`src/rtl/apb_master_if.sv`:
```
// Command, response and APB bus signals of the APB master.
// The master modport is the DUT side; the slave modport is the requester/APB-slave side.
interface apb_master_if #(
    parameter int ADDR_WIDTH = 32,
    parameter int DATA_WIDTH = 32,
    parameter int DATA_STRB  = DATA_WIDTH / 8
);
    logic                  cmd_valid;
    logic                  cmd_ready;
    logic [ADDR_WIDTH-1:0] cmd_addr;
    logic                  cmd_write;
    logic [DATA_WIDTH-1:0] cmd_wdata;
    logic [DATA_STRB-1:0]  cmd_strb;
    logic [2:0]            cmd_prot;

    logic                  rsp_valid;
    logic                  rsp_ready;
    logic [DATA_WIDTH-1:0] rsp_rdata;
    logic                  rsp_err;
    logic                  rsp_timeout;

    logic [ADDR_WIDTH-1:0] paddr;
    logic [2:0]            prot;
    logic                  pwrite;
    logic                  psel;
    logic                  penable;
    logic [DATA_WIDTH-1:0] pwdata;
    logic [DATA_STRB-1:0]  pstrb;
    logic                  pready;
    logic                  slverr;
    logic [DATA_WIDTH-1:0] prdata;

    modport master (
        input  cmd_valid, cmd_addr, cmd_write, cmd_wdata, cmd_strb, cmd_prot,
        output cmd_ready,
        output rsp_valid, rsp_rdata, rsp_err, rsp_timeout,
        input  rsp_ready,
        output paddr, prot, pwrite, psel, penable, pwdata, pstrb,
        input  pready, slverr, prdata
    );

    modport slave (
        output cmd_valid, cmd_addr, cmd_write, cmd_wdata, cmd_strb, cmd_prot,
        input  cmd_ready,
        input  rsp_valid, rsp_rdata, rsp_err, rsp_timeout,
        output rsp_ready,
        input  paddr, prot, pwrite, psel, penable, pwdata, pstrb,
        output pready, slverr, prdata
    );
endinterface

```
`src/rtl/apb_master.sv`:
```
// Single-outstanding APB master: accepts one command, runs SETUP/ACCESS with a
// bounded wait, and presents a held response until it is consumed.
module apb_master #(
    parameter int ADDR_WIDTH = 32,
    parameter int DATA_WIDTH = 32,
    parameter int DATA_STRB  = DATA_WIDTH / 8,
    parameter int TIMEOUT    = 16
) (
    input  logic         clk,
    input  logic         prst,
    apb_master_if.master bus
);
    typedef enum logic [1:0] {IDLE, SETUP, ACCESS, RESP} state_t;

    localparam logic [7:0] WAIT_LAST = 8'(TIMEOUT - 1);

    state_t                state_q, state_d;
    logic [7:0]            wait_q, wait_d;
    logic                  accept, done, expire;
    logic [ADDR_WIDTH-1:0] addr_d;
    logic [DATA_WIDTH-1:0] wdata_d, rdata_d;
    logic [DATA_STRB-1:0]  strb_d;

    always_comb begin
        state_d = state_q;
        wait_d  = wait_q;
        accept  = 1'b0;
        done    = 1'b0;
        expire  = 1'b0;
        addr_d  = bus.cmd_addr;
        wdata_d = bus.cmd_write ? bus.cmd_wdata : '0;
        strb_d  = bus.cmd_write ? bus.cmd_strb : '0;
        rdata_d = (bus.pready && !bus.pwrite) ? bus.prdata : '0;
        case (state_q)
            IDLE: begin
                if (bus.cmd_valid && bus.cmd_ready) begin
                    accept  = 1'b1;
                    state_d = SETUP;
                end
            end
            SETUP: begin
                wait_d  = '0;
                state_d = ACCESS;
            end
            ACCESS: begin
                // pready wins over an expiring counter in the same cycle
                if (bus.pready) begin
                    done    = 1'b1;
                    state_d = RESP;
                end else if (wait_q == WAIT_LAST) begin
                    expire  = 1'b1;
                    state_d = RESP;
                end else begin
                    wait_d = wait_q + 8'd1;
                end
            end
            RESP: begin
                if (bus.rsp_ready) state_d = IDLE;
            end
            default: state_d = IDLE;
        endcase
    end

    always_ff @(posedge clk or posedge prst) begin
        if (prst) begin
            state_q <= IDLE;
            wait_q  <= '0;
        end else begin
            state_q <= state_d;
            wait_q  <= wait_d;
        end
    end

    // Outputs are registered from the next state so they line up with it.
    always_ff @(posedge clk or posedge prst) begin
        if (prst) begin
            bus.cmd_ready   <= 1'b0;
            bus.psel        <= 1'b0;
            bus.penable     <= 1'b0;
            bus.paddr       <= '0;
            bus.prot        <= '0;
            bus.pwrite      <= 1'b0;
            bus.pwdata      <= '0;
            bus.pstrb       <= '0;
            bus.rsp_valid   <= 1'b0;
            bus.rsp_rdata   <= '0;
            bus.rsp_err     <= 1'b0;
            bus.rsp_timeout <= 1'b0;
        end else begin
            bus.cmd_ready <= (state_d == IDLE);
            bus.psel      <= (state_d == SETUP) || (state_d == ACCESS);
            bus.penable   <= (state_d == ACCESS);
            if (accept) begin
                bus.paddr  <= addr_d;
                bus.prot   <= bus.cmd_prot;
                bus.pwrite <= bus.cmd_write;
                bus.pwdata <= wdata_d;
                bus.pstrb  <= strb_d;
            end
            if (done || expire) begin
                bus.rsp_valid   <= 1'b1;
                bus.rsp_rdata   <= rdata_d;
                bus.rsp_err     <= expire || bus.slverr;
                bus.rsp_timeout <= expire;
            end else if (state_q == RESP && bus.rsp_ready) begin
                bus.rsp_valid <= 1'b0;
            end
        end
    end
endmodule
```
`src/flat_wrapper.sv`:
```
// flat-port wrapper written by rule: the top's interface ports become plain ports
module apb_master_flat 
#(
    parameter int ADDR_WIDTH = 32,
    parameter int DATA_WIDTH = 32,
    parameter int DATA_STRB  = DATA_WIDTH / 8,
    parameter int TIMEOUT    = 16
)
  (clk, prst, bus_cmd_valid, bus_cmd_addr, bus_cmd_write, bus_cmd_wdata, bus_cmd_strb, bus_cmd_prot, bus_cmd_ready, bus_rsp_valid, bus_rsp_rdata, bus_rsp_err, bus_rsp_timeout, bus_rsp_ready, bus_paddr, bus_prot, bus_pwrite, bus_psel, bus_penable, bus_pwdata, bus_pstrb, bus_pready, bus_slverr, bus_prdata);
  apb_master_if #(.ADDR_WIDTH(ADDR_WIDTH), .DATA_WIDTH(DATA_WIDTH), .DATA_STRB(DATA_STRB)) bus_i ();
  input  logic clk;
  input  logic prst;
  input wire logic [$bits(bus_i.cmd_valid)-1:0] bus_cmd_valid;
  input wire logic [$bits(bus_i.cmd_addr)-1:0] bus_cmd_addr;
  input wire logic [$bits(bus_i.cmd_write)-1:0] bus_cmd_write;
  input wire logic [$bits(bus_i.cmd_wdata)-1:0] bus_cmd_wdata;
  input wire logic [$bits(bus_i.cmd_strb)-1:0] bus_cmd_strb;
  input wire logic [$bits(bus_i.cmd_prot)-1:0] bus_cmd_prot;
  output wire logic [$bits(bus_i.cmd_ready)-1:0] bus_cmd_ready;
  output wire logic [$bits(bus_i.rsp_valid)-1:0] bus_rsp_valid;
  output wire logic [$bits(bus_i.rsp_rdata)-1:0] bus_rsp_rdata;
  output wire logic [$bits(bus_i.rsp_err)-1:0] bus_rsp_err;
  output wire logic [$bits(bus_i.rsp_timeout)-1:0] bus_rsp_timeout;
  input wire logic [$bits(bus_i.rsp_ready)-1:0] bus_rsp_ready;
  output wire logic [$bits(bus_i.paddr)-1:0] bus_paddr;
  output wire logic [$bits(bus_i.prot)-1:0] bus_prot;
  output wire logic [$bits(bus_i.pwrite)-1:0] bus_pwrite;
  output wire logic [$bits(bus_i.psel)-1:0] bus_psel;
  output wire logic [$bits(bus_i.penable)-1:0] bus_penable;
  output wire logic [$bits(bus_i.pwdata)-1:0] bus_pwdata;
  output wire logic [$bits(bus_i.pstrb)-1:0] bus_pstrb;
  input wire logic [$bits(bus_i.pready)-1:0] bus_pready;
  input wire logic [$bits(bus_i.slverr)-1:0] bus_slverr;
  input wire logic [$bits(bus_i.prdata)-1:0] bus_prdata;
  assign bus_i.cmd_valid = bus_cmd_valid;
  assign bus_i.cmd_addr = bus_cmd_addr;
  assign bus_i.cmd_write = bus_cmd_write;
  assign bus_i.cmd_wdata = bus_cmd_wdata;
  assign bus_i.cmd_strb = bus_cmd_strb;
  assign bus_i.cmd_prot = bus_cmd_prot;
  assign bus_cmd_ready = bus_i.cmd_ready;
  assign bus_rsp_valid = bus_i.rsp_valid;
  assign bus_rsp_rdata = bus_i.rsp_rdata;
  assign bus_rsp_err = bus_i.rsp_err;
  assign bus_rsp_timeout = bus_i.rsp_timeout;
  assign bus_i.rsp_ready = bus_rsp_ready;
  assign bus_paddr = bus_i.paddr;
  assign bus_prot = bus_i.prot;
  assign bus_pwrite = bus_i.pwrite;
  assign bus_psel = bus_i.psel;
  assign bus_penable = bus_i.penable;
  assign bus_pwdata = bus_i.pwdata;
  assign bus_pstrb = bus_i.pstrb;
  assign bus_i.pready = bus_pready;
  assign bus_i.slverr = bus_slverr;
  assign bus_i.prdata = bus_prdata;
  apb_master #(.ADDR_WIDTH(ADDR_WIDTH), .DATA_WIDTH(DATA_WIDTH), .DATA_STRB(DATA_STRB), .TIMEOUT(TIMEOUT)) u_core (.clk(clk), .prst(prst), .bus(bus_i));
endmodule
```
`config.mk`:
```
export PLATFORM = asap7
export DESIGN_NAME = apb_master_flat
export DESIGN_NICKNAME = d
export VERILOG_FILES = /design/src/rtl/apb_master_if.sv /design/src/rtl/apb_master.sv /design/src/flat_wrapper.sv
export SDC_FILE = /design/constraint.sdc
export NUM_CORES = 1
export LEC_CHECK = 0
export ABC_AREA = 1
export BUFFER_PORTS_ARGS = -buffer_cell BUFx2_ASAP7_75t_R
export CAP_MARGIN = 20
export CELL_PAD_IN_SITES_DETAIL_PLACEMENT = 0
export CELL_PAD_IN_SITES_GLOBAL_PLACEMENT = 2
export CORE_ASPECT_RATIO = 0.8
export CORE_UTILIZATION = 25
export CORNER = TC
export CTS_BUF_LIST = BUFx4_ASAP7_75t_R BUFx8_ASAP7_75t_R
export CTS_CLUSTER_DIAMETER = 8
export DETAILED_ROUTE_END_ITERATION = 10
export PLACE_DENSITY = 0.7
export SLEW_MARGIN = 20
export SYNTH_ARGS = -nofsm -noshare
export SYNTH_HDL_FRONTEND = slang
export SYNTH_SLANG_ARGS = --single-unit
```
`constraint.sdc`:
```
# times in ps, capacitances in fF
create_clock -name clk -period 490 [get_ports clk]
set_input_delay 24.5 -clock clk [delete_from_list [all_inputs] [get_ports clk]]
set_output_delay 24.5 -clock clk [all_outputs]
set_load 5 [all_outputs]
```
==> flow_metrics.py, run 1 <==
metrics = {
    "cts": {
        "cts_made_buffers": 17,
        "cts_resized": 0,
        "cts_max_path_buffers": 2,
        "cts_tree": "built",
        "cts.sink_count": 120,
        "clock_latency_ps": 78,
        "cts_max_level": 4,
        "clkTransAtPathRegs_ps": 17,
        "cts-root-buf": "BUFx4",
        "postCtsSetupBuffers": 0,
    },
    "global_routing": {
        "grt_pass1_vias": 6481,
        "track_usage_pct": 6.778,
        "grt_max_degree": 75,
        "overflow": 0,
        "grt_pass1_wl_microns": 3314,
    },
    "detailed_routing": {
        "drc": 0,
        "wl_per_cell_microns": 1.713,
        "first_pass_iters": 3,
        "vias": 7020,
        "ant_nets": 0,
        "drt_iter0_drc": 152,
        "vias_per_cell": 5.554,
        "routed_wl_microns": 2165,
    },
    "sta": {
        "finalSetupViolations": 0,
        "final.period_utilization_pct": 68.50,
        "fin_worst_skew_ps": 4.593,
        "finalSetupTns_ps": 0,
        "rsz0062_at_grt": "false",
        "maxSlewHeadroom_pct": 27.15,
        "report.final.hold_viol_count": 0,
        "fin_crit_ps": 335.6,
        "drv_slew": 0,
        "max_freq_mhz": 2979,
        "tightest_slew_ps": 233.1,
    },
    "critical_path": {
        "endpoint_kind": "flip-flop",
        "r2r-end": "u_core.wait_q[1]",
        "slowest_stage": "DFFASRHQNx1",
        "max_stage_delay_ps": 77,
        "critical_path_arrival_ps": 405,
        "crit_required_ps": 560,
        "reg2reg_from": "u_core.wait_q[0]",
        "cp_num_buf_inv": 0,
        "r2r_cells": 7,
        "critPathKind": "flip-flop to flip-flop",
        "cp-start-kind": "flip-flop",
        "cp_top_family": "simple AND/OR/NAND/NOR gates",
        "cp_max_fo": 18,
        "path_common_cell": "NAND2x2",
        "crit_chain": "NOR2x2, NAND2x2, NOR2x1, AOI21x1, NAND2x2, NAND2x1, OAI21x1",
        "rrSetupSlack_ps": 154,
    },
    "power": {
        "switching_share_pct": 41.37,
        "vdd_drop_max_v": 0.002568,
        "power_density_mw_per_mm2": 12510,
        "leakagePower_nw": 88.00,
        "p_sw_uw": 649.2,
        "pwr-share-seq_pct": 30.6,
        "clock_power_share_pct": 16.7,
        "pwr-share-comb_pct": 52.7,
        "internal_power_uw": 920.0,
    },
    "cells_and_area": {
        "fin_nets": 1245,
        "drive_gt1_share_pct": 51.13,
        "antennaDiodeCount": 0,
        "area_growth_pct": 61.85,
        "instances_no_fill": 1264,
        "final_area_sq_um": 125.4,
    },
    "synth": {
        "synthCells": 519,
        "synth.distinct_cells": 21,
        "avgSynthCellArea_sq_um": 0.1493,
        "synth_seq_area_share_pct": 58.69,
        "netlist_area_sq_um": 77.51,
        "synth_warnings": 1,
        "ys_seq_elements": 120,
    },
    "floorplan": {
        "die_w_microns": 21.69,
        "fp-row-count": 58,
        "initial_utilization_pct": 25.18,
        "io_pins": 220,
        "die-area_sq_um": 384.9,
        "die_h_microns": 17.75,
        "core_area_sq_um": 307.8,
    },
    "hold_path": {
        "hold_path_class": "input port to asynchronous set/reset pin",
    },
    "place": {
        "dp_cells": 950,
        "dp.final_hpwl_microns": 1418,
        "gp_congestion": 0.5255,
        "dpl_cell_area_sq_um": 100.6,
        "portBuffers": 219,
    },
    "run_status": {
        "outcome": "completed",
    },
    "flow_run": {
        "maxCapViolCount": 0,
    },
}
per-layer routing:
layer / vias up / track usage [%] / part of all wire, % / routed length (microns)
M1: 2760 / - / - / -
M4: 126 / 3.811 / 11 / 230
M3: 410 / 12.00 / 43 / 940
M5: 0 / 2.485 / 4.5 / 98
M6: 0 / 0 / 0 / 0
M2: 3724 / 15.38 / 41 / 895
M7: - / 0 / 0 / 0
registers in the layout, indices dropped and copies added, names as in the netlist, 2 cells and up:
signal / flops
u_core.bus.pstrb: 4
u_core.bus.prot: 3
u_core.bus.rsp_rdata: 32
u_core.bus.paddr: 32
u_core.wait_q: 8
u_core.bus.pwdata: 32
u_core.state_q: 2
kinds of logic after synthesis:
group	after synthesis	share of synthesized area, %
compound gates	124	16.53
flops	120	58.69
simple gates	113	14.07
other cells	1	0.05643
buf+inv	158	10.03
xor+xnor	3	0.6208
worst register-to-register path, delay by kind of cell, from the launching register on:
family,cells,stage delay [ps]
and+or+nand+nor,5,167
DFF,1,77
AOI/OAI and AO/OA,2,85
how the worst max path moves through the flow:
| stage | end | slack (ps) | start | cells after the start |
|---|---|---|---|---|
| final | u_core.wait_q[1] | 154 | u_core.wait_q[0] | 7 |
| after global routing | u_core.wait_q[2] | 136 | u_core.wait_q[0] | 7 |
| after CTS | u_core.wait_q[1] | 151 | u_core.wait_q[0] | 7 |
| after detailed placement | u_core.wait_q[1] | 158 | u_core.wait_q[0] | 7 |
| after global placement | u_core.wait_q[1] | 159 | u_core.wait_q[0] | 7 |
| after floorplan | u_core.bus.cmd_ready | 144 | prst | 1 |
cells in the mapped netlist, drive strengths merged:
cell,n,share of area [%]
XOR2,3,0.62
AOI21,3,0.45
NOR2,13,1.5
OAI21,9,1.4
AO21,73,8.2
BUF,29,2.7
TIEHI,1,0.056
AND2,37,4.2
AND4,33,4.3
NOR3,1,0.21
INV,129,7.3
OR3,4,0.45
NAND2,17,2.1
AO22,36,6.1
OA21,3,0.40
NAND3,4,0.83
AND3,4,0.45
DFFASRHQN,120,59
stage by stage:
step / utilization [%] / hold WS, ps / power, mW / worst slack (ps)
2_1_floorplan: - / 31.24 / 1.027 / 143.6
3_3_place_gp: 32.69 / 47.70 / 1.216 / 158.7
3_5_place_dp: 32.69 / 47.99 / 1.217 / 158.2
4_1_cts: 38.76 / -35.86 / 1.566 / 150.5
5_1_grt: 40.75 / 1.055 / 1.631 / 136.4
6_report: 40.75 / 3.190 / 1.569 / 154.4
layout make-up:
type,count,area (sq um)
tap,116,3.383
multi-input combinational,240,24.20
tie,120,5.249
fill,1656,182.4
sequential,120,45.49
clock inverter,12,0.9185
clock buffer,20,3.353
timing repair buffer,507,37.16
inverter,129,5.686
repair_timing:
| item | in CTS | in global routing |
|---|---|---|
| hold endpoints to repair | 153 | 87 |
| hold buffers | 198 | 84 |
| endpoints found under the setup margin | 0 | 0 |
cell usage in the layout, fill, tap and decap left out, drive strengths merged:
cell type	netlist	final
AND3	4	4
INV	129	141
BUF	29	527
OR3	4	4
XOR2	3	3
OA21	3	3
TIEHI	1	120
DFFASRHQN	120	120
AND4	33	33
AO22	36	36
OAI21	9	9
NOR2	13	13
AND2	37	37
NOR3	1	1
NAND3	4	4
NAND2	17	17
AO21	73	73
AOI21	3	3
power by group through the flow:
stage	Combinational, mW	Sequential [mW]	Clock [mW]
2_1_floorplan	0.553	0.474	0
3_3_place_gp	0.730	0.486	0
3_5_place_dp	0.730	0.486	0
4_1_cts	0.815	0.481	0.269
5_1_grt	0.866	0.487	0.278
6_report	0.826	0.480	0.263
Power figures use the tool's default switching activity.
==> run 2, diff against run 1 <==
Settings changed: ABC_AREA 1 to 0.
Clock period 490 ps to 340 ps, I/O delays scaled along.
==> run 2 against run 1 <==
Against the previous run: flip-flop and latch count stayed put; combinational power is 25% higher; final cell count is 0.95% lower; global-route usage is 0.34 points higher; clock-buffer cell count stayed put.
==> flow_metrics.py, run 2 <==
metrics = {
    "critical_path": {
        "r2r_cells": 5,
        "rrSetupSlack_ps": 39,
        "slowest_stage": "DFFASRHQNx1",
        "endpoint_kind": "flip-flop",
        "cp_max_fo": 49,
        "reg2reg_from": "u_core.state_q[0]",
        "r2r-end": "u_core.bus.paddr[6]",
        "max_stage_delay_ps": 89,
        "crit_required_ps": 410,
        "crit_chain": "INVx1, OR4x1, BUFx6f, OR2x2, OA21x2",
        "critPathKind": "flip-flop to flip-flop",
        "critical_path_arrival_ps": 371,
        "cp-start-kind": "flip-flop",
    },
    "power": {
        "pwr-share-comb_pct": 49.0,
        "vdd_drop_max_v": 0.003599,
        "clock_power_share_pct": 18.4,
        "switching_share_pct": 41.46,
        "power_density_mw_per_mm2": 16940,
        "internal_power_mw": 1.229,
        "pwr-share-seq_pct": 32.6,
        "leakagePower_nw": 92.89,
        "p_sw_uw": 870.1,
    },
    "floorplan": {
        "core_area_sq_um": 310.4,
        "fp-row-count": 58,
        "die_w_microns": 21.87,
        "io_pins": 220,
        "initial_utilization_pct": 25.44,
        "die-area_sq_um": 391.3,
        "die_h_microns": 17.89,
    },
    "cells_and_area": {
        "reg_top3": "u_core.bus.paddr x32, u_core.bus.pwdata x32, u_core.bus.rsp_rdata x32",
        "antennaDiodeCount": 0,
        "layout_common_cells": "457 x BUFx2, 122 x INVx1, 120 x DFFASRHQNx1, 120 x TIEHIx1, 74 x AO21x1",
        "area_growth_pct": 56.93,
        "final_common_cell": "BUFx2",
        "instances_no_fill": 1252,
        "drive_gt1_share_pct": 52.02,
        "fin_nets": 1233,
        "nFillCells": 1631,
    },
    "cts": {
        "cts-root-buf": "BUFx4",
        "cts_hold_buf": 204,
        "clkTransAtPathRegs_ps": 16,
        "clock_latency_ps": 79,
        "postCtsSetupBuffers": 0,
        "cts_max_level": 4,
        "cts_made_buffers": 17,
        "cts.sink_count": 120,
        "cts_max_path_buffers": 2,
        "cts_resized": 0,
        "cts_tree": "built",
    },
    "sta": {
        "report.final.hold_viol_count": 0,
        "drv_slew": 0,
        "rsz0062_at_grt": "false",
        "final.period_utilization_pct": 88.50,
        "maxSlewHeadroom_pct": 52.22,
        "tightest_slew_ps": 152.9,
        "finalSetupTns_ps": 0,
        "fin_crit_ps": 300.9,
        "fin_worst_skew_ps": 4.899,
        "max_freq_mhz": 3323,
        "finalSetupViolations": 0,
    },
    "detailed_routing": {
        "drt_iter0_drc": 126,
        "first_pass_iters": 4,
        "vias": 7190,
        "ant_nets": 0,
        "m3_length_microns": 958,
        "wl_m4_microns": 306,
        "vias_per_cell": 5.743,
        "m2Wirelength_microns": 947,
        "wl_per_cell_microns": 1.837,
        "routed_wl_microns": 2300,
        "drc": 0,
    },
    "synth": {
        "avgSynthCellArea_sq_um": 0.1438,
        "synth_most_common_cell": "INVx1",
        "synth_seq_area_share_pct": 57.62,
        "synthTopCellsByArea": "DFFASRHQNx1 58%, AO21x1 8.2%, AND3x1 7.9%",
        "ys.flop_type": "DFFASRHQNx1",
        "ys_async_sr_fraction_pct": 100.0,
        "synth_top_area_share_pct": 57.62,
        "netlist_area_sq_um": 78.95,
        "ys_top_cells_by_count": "123 x INVx1, 120 x DFFASRHQNx1, 74 x AO21x1",
        "synth.distinct_cells": 30,
        "synthCells": 549,
        "synth_area_leader_cell": "DFFASRHQNx1",
        "ys_seq_elements": 120,
        "synth_warnings": 1,
    },
    "global_routing": {
        "grt_pass1_wl_microns": 3507,
        "grt_max_degree": 63,
        "overflow": 0,
        "grt_pass1_vias": 6645,
        "track_usage_pct": 7.117,
    },
    "place": {
        "gp_congestion": 0.5394,
        "portBuffers": 219,
        "dp_cells": 982,
        "dp.final_hpwl_microns": 1526,
    },
    "hold_path": {
        "hold_path_class": "input port to flip-flop",
        "holdPathStages": 5,
        "hold_path_end": "u_core.bus.rsp_rdata[4]",
        "min_from": "bus_prdata[4]",
    },
    "run_status": {
        "outcome": "completed",
    },
    "flow_run": {
        "maxCapViolCount": 0,
    },
}
==> run 2: final cells by class <==
cell class,instances,area (sq um),share of cell area (%)
Inverter,123,5.409,4.366
Sequential cell,120,45.49,36.71
Clock buffer,20,3.426,2.765
Multi-Input combinational cell,271,25.35,20.46
Timing Repair Buffer,470,34.69,27.99
Tie cell,120,5.249,4.236
Clock inverter,12,0.9040,0.7296
Tap cell,116,3.383,2.730
==> run 2: cells by family (layout without fill, tap and decap cells) <==
group	Yosys count	count (layout)	share of synthesized area (%)
other	1	120	0.05540
buffers and inverters	157	625	10.21
and+or+nand+nor	145	145	16.66
AOI/OAI and AO/OA	126	126	15.46
DFF	120	120	57.62
==> run 2: worst max-delay path by stage <==
| stage | startpoint | end | slack [ps] | depth (start not counted) |
|---|---|---|---|---|
| 3_5_place_dp | u_core.wait_q[3] | u_core.wait_q[2] | 52 | 5 |
| 3_3_place_gp | u_core.wait_q[3] | u_core.wait_q[2] | 55 | 5 |
| 5_1_grt | u_core.state_q[0] | u_core.bus.prot[1] | 33 | 5 |
| 4_1_cts | u_core.wait_q[6] | u_core.bus.rsp_rdata[31] | 44 | 7 |
| 6_report | u_core.state_q[0] | u_core.bus.paddr[6] | 39 | 5 |
| 2_1_floorplan | prst | u_core.bus.cmd_ready | 1 | 1 |
==> run 2: critical path, delay by kind of cell (launching register included) <==
family	cells	cell delay (ps)
AND/OR/NAND/NOR	2	91
AO/OA/AOI/OAI	1	18
flip-flops	1	89
buffers and inverters	2	61
==> run 2: power by group through the flow <==
stage / clock network, mW / registers (mW) / logic, mW
after floorplan: 0 / 0.688 / 0.718
after global placement: 0 / 0.691 / 0.991
after detailed placement: 0 / 0.692 / 0.989
after CTS: 0.393 / 0.684 / 1.03
after global routing: 0.407 / 0.693 / 1.08
final: 0.386 / 0.684 / 1.03
==> run 2: metrics by stage <==
step                      instance area [sq um]  hold WS (ps)  setup WS, ps  utilization (%)  power [mW]
after floorplan                           84.16         13.64         1.114                -       1.407
after global placement                    102.2         42.14         54.70            32.94       1.683
after detailed placement                  102.2         42.13         51.53            32.94       1.680
after CTS                                 121.4        -27.06         43.57            39.12       2.108
after global routing                      123.9        0.1526         32.97            39.92       2.177
final                                     123.9         4.756         39.09            39.92       2.099
==> run 2: metal layers <==
metal	global-route usage, %	vias up	part of all wire, %
M1	-	2771	-
M2	16.56	3857	41
M3	12.18	457	42
M4	4.585	105	13
M5	2.120	0	3.8
M6	0	0	0
M7	0	-	0
